**src/rtl/adder_pkg.sv**
```systemverilog
`default_nettype none
// ============================================================================
//  Module      : adder_pkg
//  Description : Shared types and defaults for the dynamic-adder requester.
//  Revision    : 1.0 - initial release
// ============================================================================
package adder_pkg;

    localparam int c_width    = 32;
    localparam int c_max_wait = 64;

    typedef enum logic [1:0] {
        IDLE   = 2'd0,
        LAUNCH = 2'd1,
        WAIT   = 2'd2,
        HOLD   = 2'd3
    } req_state_t;

endpackage
`default_nettype wire

```
**src/rtl/adder_wait_counter.sv**
```systemverilog
`default_nettype none
// ============================================================================
//  Module      : adder_wait_counter
//  Description : Latency counter for one adder operation with timeout flag.
//  Revision    : 1.0 - initial release
// ============================================================================
module adder_wait_counter #(
    parameter int MAX_WAIT = 64,
    parameter int LAT_W    = $clog2(MAX_WAIT + 1)
) (
    input  logic             clk,
    input  logic             rst_n,
    input  logic             clr,
    input  logic             en,
    output logic [LAT_W-1:0] count,
    output logic             timeout
);

    localparam logic [LAT_W-1:0] c_last = LAT_W'(MAX_WAIT - 1);

    logic [LAT_W-1:0] r_count;

    always_ff @(posedge clk) begin
        if (!rst_n) begin
            r_count <= '0;
        end else if (clr) begin
            r_count <= '0;
        end else if (en) begin
            r_count <= r_count + LAT_W'(1);
        end
    end

    assign count   = r_count;
    assign timeout = (r_count == c_last);

endmodule
`default_nettype wire

```
**src/rtl/adder_requester.sv**
```systemverilog
`default_nettype none
// ============================================================================
//  Module      : adder_requester
//  Description : Launches operand pairs into the dynamic adder, waits for
//                completion (with watchdog) and offers the registered result.
//  Revision    : 1.0 - initial release
// ============================================================================
module adder_requester
    import adder_pkg::*;
#(
    parameter int WIDTH    = c_width,
    parameter int MAX_WAIT = c_max_wait,
    parameter int LAT_W    = $clog2(MAX_WAIT + 1)
) (
    input  logic             clk,
    input  logic             rst_n,
    input  logic             in_valid,
    output logic             in_ready,
    input  logic [WIDTH-1:0] in_a,
    input  logic [WIDTH-1:0] in_b,
    input  logic             in_cin,
    output logic [WIDTH-1:0] add_a,
    output logic [WIDTH-1:0] add_b,
    output logic             add_cin,
    output logic             add_first,
    output logic             add_request,
    input  logic             add_done,
    input  logic [WIDTH-1:0] add_sum,
    input  logic             add_cout,
    output logic             out_valid,
    input  logic             out_ready,
    output logic [WIDTH-1:0] out_sum,
    output logic             out_cout,
    output logic [LAT_W-1:0] out_lat,
    output logic             out_err
);

    req_state_t       r_state;
    req_state_t       w_state_next;
    logic             w_accept;
    logic             w_done_hit;
    logic             w_timeout_hit;
    logic [LAT_W-1:0] w_count;
    logic             w_timeout;

    logic             r_in_ready;
    logic [WIDTH-1:0] r_add_a;
    logic [WIDTH-1:0] r_add_b;
    logic             r_add_cin;
    logic             r_add_first;
    logic             r_add_request;
    logic             r_out_valid;
    logic [WIDTH-1:0] r_out_sum;
    logic             r_out_cout;
    logic [LAT_W-1:0] r_out_lat;
    logic             r_out_err;

    adder_wait_counter #(
        .MAX_WAIT (MAX_WAIT),
        .LAT_W    (LAT_W)
    ) u_wait_counter (
        .clk     (clk),
        .rst_n   (rst_n),
        .clr     (r_state == LAUNCH),
        .en      (r_state == WAIT),
        .count   (w_count),
        .timeout (w_timeout)
    );

    // add_done is only meaningful in WAIT; in LAUNCH the adder timer is still being reset.
    assign w_accept      = (r_state == IDLE) && in_valid && r_in_ready;
    assign w_done_hit    = (r_state == WAIT) && add_done;
    assign w_timeout_hit = (r_state == WAIT) && !add_done && w_timeout;

    always_ff @(posedge clk) begin
        if (!rst_n) begin
            r_state <= IDLE;
        end else begin
            r_state <= w_state_next;
        end
    end

    always_comb begin
        w_state_next = r_state;
        case (r_state)
            IDLE:    if (w_accept) w_state_next = LAUNCH;
            LAUNCH:  w_state_next = WAIT;
            WAIT:    if (w_done_hit || w_timeout_hit) w_state_next = HOLD;
            HOLD:    if (r_out_valid && out_ready) w_state_next = IDLE;
            default: w_state_next = IDLE;
        endcase
    end

    // Handshake/strobe outputs are decoded from the next state so they are pure flops.
    always_ff @(posedge clk) begin
        if (!rst_n) begin
            r_in_ready    <= 1'b1;
            r_add_first   <= 1'b0;
            r_add_request <= 1'b0;
            r_out_valid   <= 1'b0;
            r_add_a       <= '0;
            r_add_b       <= '0;
            r_add_cin     <= 1'b0;
            r_out_sum     <= '0;
            r_out_cout    <= 1'b0;
            r_out_lat     <= '0;
            r_out_err     <= 1'b0;
        end else begin
            r_in_ready    <= (w_state_next == IDLE);
            r_add_first   <= (w_state_next == LAUNCH);
            r_add_request <= (w_state_next == LAUNCH) || (w_state_next == WAIT);
            r_out_valid   <= (w_state_next == HOLD);
            if (w_accept) begin
                r_add_a   <= in_a;
                r_add_b   <= in_b;
                r_add_cin <= in_cin;
            end
            if (w_done_hit) begin
                r_out_sum  <= add_sum;
                r_out_cout <= add_cout;
                r_out_lat  <= w_count + LAT_W'(1);
                r_out_err  <= 1'b0;
            end else if (w_timeout_hit) begin
                r_out_sum  <= '0;
                r_out_cout <= 1'b0;
                r_out_lat  <= LAT_W'(MAX_WAIT);
                r_out_err  <= 1'b1;
            end
        end
    end

    assign in_ready    = r_in_ready;
    assign add_a       = r_add_a;
    assign add_b       = r_add_b;
    assign add_cin     = r_add_cin;
    assign add_first   = r_add_first;
    assign add_request = r_add_request;
    assign out_valid   = r_out_valid;
    assign out_sum     = r_out_sum;
    assign out_cout    = r_out_cout;
    assign out_lat     = r_out_lat;
    assign out_err     = r_out_err;

endmodule
`default_nettype wire

```
**config.mk**
```make
export PLATFORM = ihp-sg13g2
export DESIGN_NAME = adder_requester
export DESIGN_NICKNAME = d
export VERILOG_FILES = /design/src/rtl/adder_pkg.sv /design/src/rtl/adder_wait_counter.sv /design/src/rtl/adder_requester.sv
export SDC_FILE = /design/constraint.sdc
export NUM_CORES = 1
export LEC_CHECK = 0
export ABC_AREA = 1
export BUFFER_PORTS_ARGS = -buffer_cell sg13g2_buf_4
export CORE_MARGIN = 25
export CORE_UTILIZATION = 50
export CTS_CLUSTER_SIZE = 4
export DETAILED_ROUTE_END_ITERATION = 12
export GPL_TIMING_DRIVEN = 0
export PLACE_DENSITY = 0.92
export SLEW_MARGIN = 20
export SYNTH_ARGS = -nofsm -noshare
export SYNTH_HDL_FRONTEND = slang
export SYNTH_HIERARCHICAL = 1
export SYNTH_SLANG_ARGS = --single-unit
export TNS_END_PERCENT = 20
```
**constraint.sdc**
```tcl
create_clock -name clk -period 2.84 [get_ports clk]
set_clock_uncertainty 0.1 [all_clocks]
set_input_delay 0.284 -clock clk [delete_from_list [all_inputs] [get_ports clk]]
set_output_delay 0.284 -clock clk [all_outputs]
set_load 0.005 [all_outputs]
```
---- Word-level counts from Yosys, hierarchy flattened ----
Cells that the tools add are included.
operators by class
  muxes and demuxes ....................... 10
  reduce and logical (&&, ||, !) cells .... 14
  bitwise gates (word level) .............. 1
  $add $sub $neg .......................... 1
  equality and inequality tests ........... 7
operators with widths
  kind                                                  number
  two-way mux 32 bit                                    2
  two-way mux 7 bit                                     2
  equality test 2 bit (second input constant)           4
  case mux 2 bit (4 select lines)                       1
  adder 7 x 1 -> 7 bit (second input constant)          1
  equality test 7 x 6 -> 1 bit (second input constant)  1
  logical AND 1 bit                                     6
  two-way mux 2 bit                                     3
  equality test 2 x 1 -> 1 bit (second input constant)  2
  zero test 2 bit                                       2
  OR reduction 2 bit                                    2
  logical OR 1 bit                                      2
  two-way mux 1 bit                                     2
  nonzero test 2 bit                                    1
  zero test 1 bit                                       1
  inverter 1 bit                                        1
storage, ports and cells
  output and inout port bits .............. 110
  logic and storage cells ................. 46
  register bits after elaboration ......... 119
  input port bits ......................... 103

---- Logic depth before layout (Yosys ltp) ----
Gate-level depths: netlist of run 1.
  depth after elaboration ................. 8
  mapped depth ............................ 9
  depth with buffers taken out ............ 9

---- Modules after synthesis ----
Netlist of run 1, hierarchy kept.
by module, submodules not included
  module              times used  sequential area each (um^2)  cells each  area an instance (um^2)
  adder_requester     1           5486.7                       472         8459.3
  adder_wait_counter  1           342.9                        38          615.1

---- Least setup slack after synthesis of run 1 ----
No wires, ideal clock.
  path type ............................... register to register
  from .................................... reg u_wait_counter.r_count[1] (netlist: u_wait_counter/count[1])
  to ...................................... reg r_out_lat[6] (netlist: out_lat[6])
  cell stages (with the launch flop) ...... 8
  library setup time ...................... 0.120 ns
  buffers on the path ..................... 2
  data arrival time ....................... 0.913 ns
  period minus slack after synthesis ...... 1.132 ns
  path slack .............................. 1.708 ns
  data required time ...................... 2.620 ns
  path through ............................ dfrbpq_1 nand3_1 nor4_1 o21ai_1 buf_2 buf_4 a21oi_1 nor2b_1
between the ends
  word-level cells in the longest chain between the ends .. 3
  elaborated cells on any way between the ends .. 5
  those cells by class .................... 1 x add/sub; 1 x eq/ne; 1 x mux; 2 x reduce/logical
RTL lines
  item                          RTL line                  RTL
  from (decl)                   adder_wait_counter.sv:21  logic [LAT_W-1:0] r_count;
  from (signal assigned)        adder_wait_counter.sv:29  r_count <= r_count + LAT_W'(1);
  equality test 7 x 6 -> 1 bit  adder_wait_counter.sv:34  assign timeout = (r_count == c_last);
  via w_timeout                 adder_requester.sv:44     logic w_timeout;
  logical AND 1 bit             adder_requester.sv:73     assign w_timeout_hit = (r_state == WAIT) && !add_done && w_timeout;
  nonzero test 2 bit (no line)  -
  to (signal assigned)          adder_requester.sv:121    r_out_lat <= w_count + LAT_W'(1);
  to (signal assigned)          adder_requester.sv:126    r_out_lat <= LAT_W'(MAX_WAIT);
  to (decl)                     adder_requester.sv:55     logic [LAT_W-1:0] r_out_lat;
The timed path passes the listed nets, and every way through them passes these cells.
A chain may end at the register's enable or synchronous reset.

---- Final worst setup path of run 1 ----
  from .................................... reg r_state[1]
  to ...................................... reg r_add_b[26] (netlist: add_b[26])
between the ends
  word-level cells in the longest chain between the ends .. 3
RTL lines
  item                             RTL line                RTL
  from (decl)                      adder_requester.sv:38   req_state_t r_state;
  from (signal assigned)           adder_requester.sv:79   r_state <= w_state_next;
  zero test 2 bit                  adder_requester.sv:71   assign w_accept = (r_state == IDLE) && in_valid && r_in_ready;
  logical AND 1 bit (2 in series)  adder_requester.sv:71
  to (signal assigned)             adder_requester.sv:115  r_add_b <= in_b;
  to (decl)                        adder_requester.sv:48   logic [WIDTH-1:0] r_add_b;
Every way passes these cells.

==> results.sh, run 1 <==
export IMPL_status="complete, but fails checks"
export IMPL_violations="max-fanout violations"
export IMPL_slew_viol_final=0
export IMPL_path_max_fanout=8
export IMPL_vias_per_cell=5.60
export IMPL_io_pins=213
export IMPL_rsz0062_at_grt="no"
export IMPL_period_needed_ps=1600
export IMPL_critPathLaunchType="register"
export IMPL_cp_startpoint="r_state[1]"
export IMPL_grt_pass1_vias=5775
export IMPL_route_metal4_wl_mm=3.36
export IMPL_die_w_um=185
export IMPL_numCtsBuffers=49
export IMPL_die_height_um=185
export IMPL_grt_max_degree=17
export IMPL_drv_fanout=1
export IMPL_antenna_cells=0
export IMPL_ant_nets=0
export IMPL_synth_cells=510
export IMPL_regArea_um2=5830
export IMPL_min_period_over_period=0.565
export IMPL_cts_clk_slew_worst_paths_ps=40
export IMPL_nets=1123
export IMPL_io_buffers=212
export IMPL_clock_latency_ps=420
export IMPL_std_cell_rows=35
export IMPL_synth_top_cells_by_area="dfrbpq_1 (64%), a21oi_1 (7.6%), o21ai_1 (6.8%)"
export IMPL_worstReg2RegStart="r_state[1]"
export IMPL_drc=0
export IMPL_synth_top_area_frac=0.642
export IMPL_fin_tns_setup_ps=0
export IMPL_cts_repair_resized=0
export IMPL_fmaxAchievable_mhz=624
export IMPL_drt_iter0_markers=491
export IMPL_wirelength_metal2_mm=17.7
export IMPL_overflow=0
export IMPL_hpwl_mm=21.3
export IMPL_grt_first_pass_wirelength_mm=45.8
export IMPL_setup_violations_final=0
export IMPL_antenna_found_initial=0
export IMPL_synth_top_cell_by_area="dfrbpq_1"
export IMPL_ys_flop_type="dfrbpq_1"
export IMPL_multi_input_area_um2=2450
export IMPL_core_um2=17700
export IMPL_grt_total_usage=0.124
export IMPL_seq_area_frac_synth=0.642
export IMPL_synthTopCellsByCount="dfrbpq_1 (119), inv_1 (78), a21oi_1 (76)"
export IMPL_wl_metal3_mm=10.6
export IMPL_reg2reg_slack_ps=1240
export IMPL_tightest_slew_ps=240
export IMPL_ir_drop_mv=4.24
export IMPL_fillCellCount=500
export IMPL_ys_warn_count=4
export IMPL_cts_buffer_depth=3
export IMPL_yosysMostFrequentCell="dfrbpq_1"
export IMPL_hold_class="input pin to register"
export IMPL_place_congestion=0.575
export IMPL_ys_types=24
export IMPL_areaGrowthSynthToFinish_pct=73.2
export IMPL_hold_violations=0
export IMPL_synth_area_um2=9080
export IMPL_first_pass_iters=5
export IMPL_cp_required_ps=3020
export IMPL_cts_sink_count=119
export IMPL_vias=5754
export IMPL_cts_tree="built"
export IMPL_endpoint="add_b[26]"
export IMPL_clk_root_buffer_cell="buf_4"
export IMPL_crit_path_end_kind="register"
export IMPL_r2r_cells=9
export IMPL_worst_setup_path_type="register to register"
export IMPL_start_util=0.512
export IMPL_power_per_cell_area_nw_per_um2=348
export IMPL_r2r_end="add_b[26]"
export IMPL_ctsHtreeMaxLevel=5
export IMPL_synth_seq_cells=119
export IMPL_drt_wl_total_mm=31.7
export IMPL_leakage_nw=302
export IMPL_routedWlPerCell_um=30.9
export IMPL_total_power_mw=5.47
export IMPL_slew_headroom=0.904
export IMPL_avgSynthCellArea_um2=17.8
export IMPL_tapCellCount=0
export IMPL_dieArea_um2=34100
export IMPL_drive_gt1_frac=0.288
export IMPL_cp_arrival_ps=1790
export IMPL_maxCapViolations=0
## power by group
part	internal (mW)	switching, mW	total (mW)
registers	2.73	0.141	2.87
logic	0.627	0.592	1.22
clock network	0.845	0.537	1.38
total	4.20	1.27	5.47
## timing repair
action	CTS	global route
setup endpoints to repair	0	0
hold endpoints to repair	94	2
setup buffers	0	0
hold buffers	94	2
## how the worst min path moves through the flow
| stage | slack, ps | startpoint | cells past startpoint | to |
|---|---|---|---|---|
| 4_1_cts | 0.9 | in_b[13] | 3 | add_b[13] |
| 3_5_place_dp | 180 | add_b[19] | 2 | add_b[19] |
| 2_1_floorplan | 170 | out_err | 2 | out_err |
| 6_report | 40 | in_b[31] | 3 | add_b[31] |
| 3_3_place_gp | 180 | add_a[16] | 2 | add_a[16] |
| 5_1_grt | 20 | in_b[28] | 3 | add_b[28] |
## layer usage
metal | track usage | part of all wire | vias up
Metal3 | 0.147 | 0.33 | 357
Metal4 | 0.0258 | 0.11 | 8
Metal1 | - | - | 2691
Metal5 | 0 | 0.0022 | -
Metal2 | 0.352 | 0.56 | 2698
## state kept, by name (all words and copies together), names as in the netlist
signal / cells
add_b: 32
add_request: 1
in_ready: 1
add_first: 1
add_a: 32
out_err: 1
add_cin: 1
out_lat: 7
out_valid: 1
u_wait_counter/count: 7
out_sum: 32
out_cout: 1
r_state: 2
## final cells by class
type,count,share of cell area
Clock inverter,9,0.00312
Clock buffer,49,0.0545
Inverter,81,0.0284
Sequential cell,119,0.371
Tie cell,119,0.0549
Buffer,36,0.0210
Multi-Input combinational cell,272,0.156
Timing Repair Buffer,342,0.311
## worst max-delay path, stage by stage (launching register included)
cell	delay, ps
dfrbpq_1	220
nor2_1	50
nand3_1	50
buf_2	130
buf_4	130
buf_1	220
buf_4	170
buf_1	170
o21ai_1	100
a21oi_1	130
## cell families after synthesis
kind of cell,synth area share
and+or+nand+nor,0.0844
buffers and inverters,0.0856
AOI/OAI and AO/OA,0.186
other,0.00160
DFF,0.642
## metrics by stage
stage	util	hold slack (ps)	std cells	setup slack (ps)	instance area, µm²
detailed placement	0.748	181	873	1250	13200
global route	0.887	20.8	1027	1120	15700
floorplan	-	172	627	1710	9920
finish	0.887	37.0	1027	1240	15700
global placement	0.734	177	839	1560	13000
CTS	0.886	0.877	1025	1300	15700
## placed cells by master, fill, tap and decap left out, types with 2 or more instances in the layout
cell,count
dlygate4sd3_1,96
nand2b_1,2
dfrbpq_1,119
inv_2,3
buf_1,44
a21oi_1,76
buf_8,16
buf_4,249
buf_2,22
nor2_1,44
nand3_1,10
tiehi,119
nor3_1,6
o21ai_1,68
nor3_2,2
nor2b_1,6
nand2_2,2
a22oi_1,34
nand2_1,16
inv_1,87
Power figures use the tool's default switching activity.
==> run 2: changes to the inputs <==
ABC_AREA = 0   (was 1)
clock period = 1.5 ns   (was 2.84 ns; I/O delays follow)
==> results.sh, run 2 <==
export IMPL_status="complete, but fails checks"
export IMPL_violations="max-fanout violations, negative setup slack"
export IMPL_maxCapViolations=0
export IMPL_drt_iter0_markers=748
export IMPL_period_needed_ps=1540
export IMPL_final_common_cell="buf_4"
export IMPL_switchingPower_mw=1.86
export IMPL_std_cell_rows=35
export IMPL_die_height_um=187
export IMPL_ir_drop_mv=10.5
export IMPL_power_per_cell_area_nw_per_um2=532
export IMPL_io_pins=213
export IMPL_synth_top_area_frac=0.620
export IMPL_grt_pass1_vias=6056
export IMPL_drc=0
export IMPL_tightest_slew_ps=319
export IMPL_hold_path_endpoint="add_a[1]"
export IMPL_setup_violations_final=14
export IMPL_antenna_found_initial=0
export IMPL_core_um2=18000
export IMPL_p_int_mw=6.87
export IMPL_grt_max_degree=17
export IMPL_synth_top_cell_by_area="dfrbpq_1"
export IMPL_worst_setup_path_type="register to register"
export IMPL_reg2reg_slack_ps=-40
export IMPL_critPathLaunchType="register"
export IMPL_drive_gt1_frac=0.314
export IMPL_min_period_over_period=1.03
export IMPL_hold_violations=0
export IMPL_io_buffers=212
export IMPL_numCtsBuffers=49
export IMPL_combPwrFrac=0.151
export IMPL_post_place_ws_ps=-152
export IMPL_p_seq_frac=0.533
export IMPL_grt_first_pass_wirelength_mm=51.7
export IMPL_yosysMostFrequentCell="nand2_1"
export IMPL_areaGrowthSynthToFinish_pct=74.4
export IMPL_vias_per_cell=6.35
export IMPL_nets=1130
export IMPL_cts_tree="built"
export IMPL_ys_flop_type="dfrbpq_1"
export IMPL_seq_area_frac_synth=0.620
export IMPL_tapCellCount=0
export IMPL_overflow=0
export IMPL_slew_headroom=0.873
export IMPL_routedWlPerCell_um=39.2
export IMPL_hold_depth=6
export IMPL_worstHoldStart="in_valid"
export IMPL_avgSynthCellArea_um2=18.9
export IMPL_start_util=0.522
export IMPL_slew_viol_final=0
export IMPL_crit_path_end_kind="register"
export IMPL_final_area_um2=16400
export IMPL_clock_latency_ps=430
export IMPL_path_max_fanout=8
export IMPL_worstReg2RegStart="r_state[0]"
export IMPL_cp_required_ps=1680
export IMPL_p_sw_frac=0.213
export IMPL_grt_total_usage=0.138
export IMPL_clk_root_buffer_cell="buf_4"
export IMPL_leakage_nw=307
export IMPL_pwr_share_clk=0.317
export IMPL_ys_types=31
export IMPL_synth_cells=498
export IMPL_hpwl_mm=21.2
export IMPL_rsz0062_at_grt="yes"
export IMPL_cts_clk_slew_worst_paths_ps=40
export IMPL_synth_top_cells_by_area="dfrbpq_1 (62%), nand2_1 (10%), a21oi_1 (7.3%)"
export IMPL_drv_fanout=1
export IMPL_cts_sink_count=119
export IMPL_antenna_cells=0
export IMPL_synth_seq_cells=119
export IMPL_place_congestion=0.606
export IMPL_die_w_um=187
export IMPL_r2r_end="add_b[17]"
export IMPL_fin_ws_ps=-40.2
export IMPL_cp_arrival_ps=1720
export IMPL_cts_buffer_depth=3
export IMPL_fin_tns_setup_ps=-203
export IMPL_ctsHtreeMaxLevel=5
export IMPL_synthTopCellsByCount="nand2_1 (130), dfrbpq_1 (119), a21oi_1 (76)"
export IMPL_vias=6571
export IMPL_fmaxAchievable_mhz=649
export IMPL_synth_area_um2=9410
export IMPL_drt_wl_total_mm=40.5
export IMPL_ys_warn_count=4
export IMPL_ant_nets=0
export IMPL_first_pass_iters=5
export IMPL_dieArea_um2=35000
export IMPL_placed_cell_area_um2=13600
export IMPL_r2r_cells=9
export IMPL_hold_class="input pin to register"
export IMPL_final_cell_mix="buf_4 (257), nand2_1 (130), tiehi (119)"
run 2: cell count changes after synthesis, moves of 5 or more:
cell,change
xor2_1,+5
nand2_1,+114
nor2b_1,-5
o21ai_1,-63
buf_8,+9
inv_1,-74
buf_2,-17
run 2: area by class of cell:
class	instances	area (µm²)
fillers	412	1630
plain buffers	36	635
repair buffers	362	5210
clock inverters	9	49.0
flip-flops and latches	119	5840
multi-input cells	335	2920
clock buffers	49	856
inverters	5	29.0
tie cells	119	864
run 2: per-stage QoR:
stage / util / hold slack, ps / total power, mW / instances
floorplan: - / 115 / 5.08 / 615
global placement: 0.739 / 184 / 5.56 / 827
detailed placement: 0.754 / 194 / 5.64 / 864
CTS: 0.901 / 40.4 / 8.36 / 1028
global route: 0.910 / 98.4 / 8.91 / 1034
finish: 0.910 / 110 / 8.72 / 1034
run 2: critical path, cell delays in order, from the launching register on:
cell and delay (ps):
dfrbpq_2 230, nor2_2 120, and3_1 200, buf_8 110, buf_16 70, buf_4 140
buf_16 100, buf_2 130, nand2_1 90, a21oi_1 100
run 2: power by group through the flow:
stage	clock network, mW	registers [mW]	logic (mW)
6_report	2.76	4.64	1.31
2_1_floorplan	0	4.66	0.429
4_1_cts	2.57	4.63	1.17
5_1_grt	2.88	4.65	1.38
3_3_place_gp	0	4.66	0.893
3_5_place_dp	0	4.67	0.969
run 2: logic make-up after synthesis:
logic type,after synthesis,share of synthesized area
other,2,0.00154
xor gates and xnor gates,9,0.0139
buffers and inverters,42,0.0706
AOI/OAI and AO/OA,120,0.124
DFF,119,0.620
and+or+nand+nor,206,0.171
run 2: layer usage:
metal | wire length [µm] | part of all wire | GRT usage | vias to the layer above
Metal5 | 24 | 0.00059 | 0 | -
Metal3 | 14600 | 0.36 | 0.173 | 615
Metal2 | 20600 | 0.51 | 0.382 | 3238
Metal4 | 5310 | 0.13 | 0.0251 | 8
Metal1 | - | - | - | 2710
run 2: repair_timing:
action                     in CTS  in global routing
setup endpoints to repair      57                 76
setup buffers                   1                  7
resized for setup              11                 30
pin swaps                       1                  8
hold endpoints to repair      110                  0
hold buffers                  105                  0
run 2: worst max path at each step:
stage,startpoint,endpoint,slack [ps],depth (start not counted)
5_1_grt,r_state[0],add_b[17],-90,9
3_5_place_dp,r_state[0],add_b[17],-150,9
4_1_cts,u_wait_counter/count[0],out_lat[2],3,10
2_1_floorplan,u_wait_counter/count[4],out_lat[6],250,7
3_3_place_gp,u_wait_counter/count[4],out_lat[6],130,7
6_report,r_state[0],add_b[17],-40,9
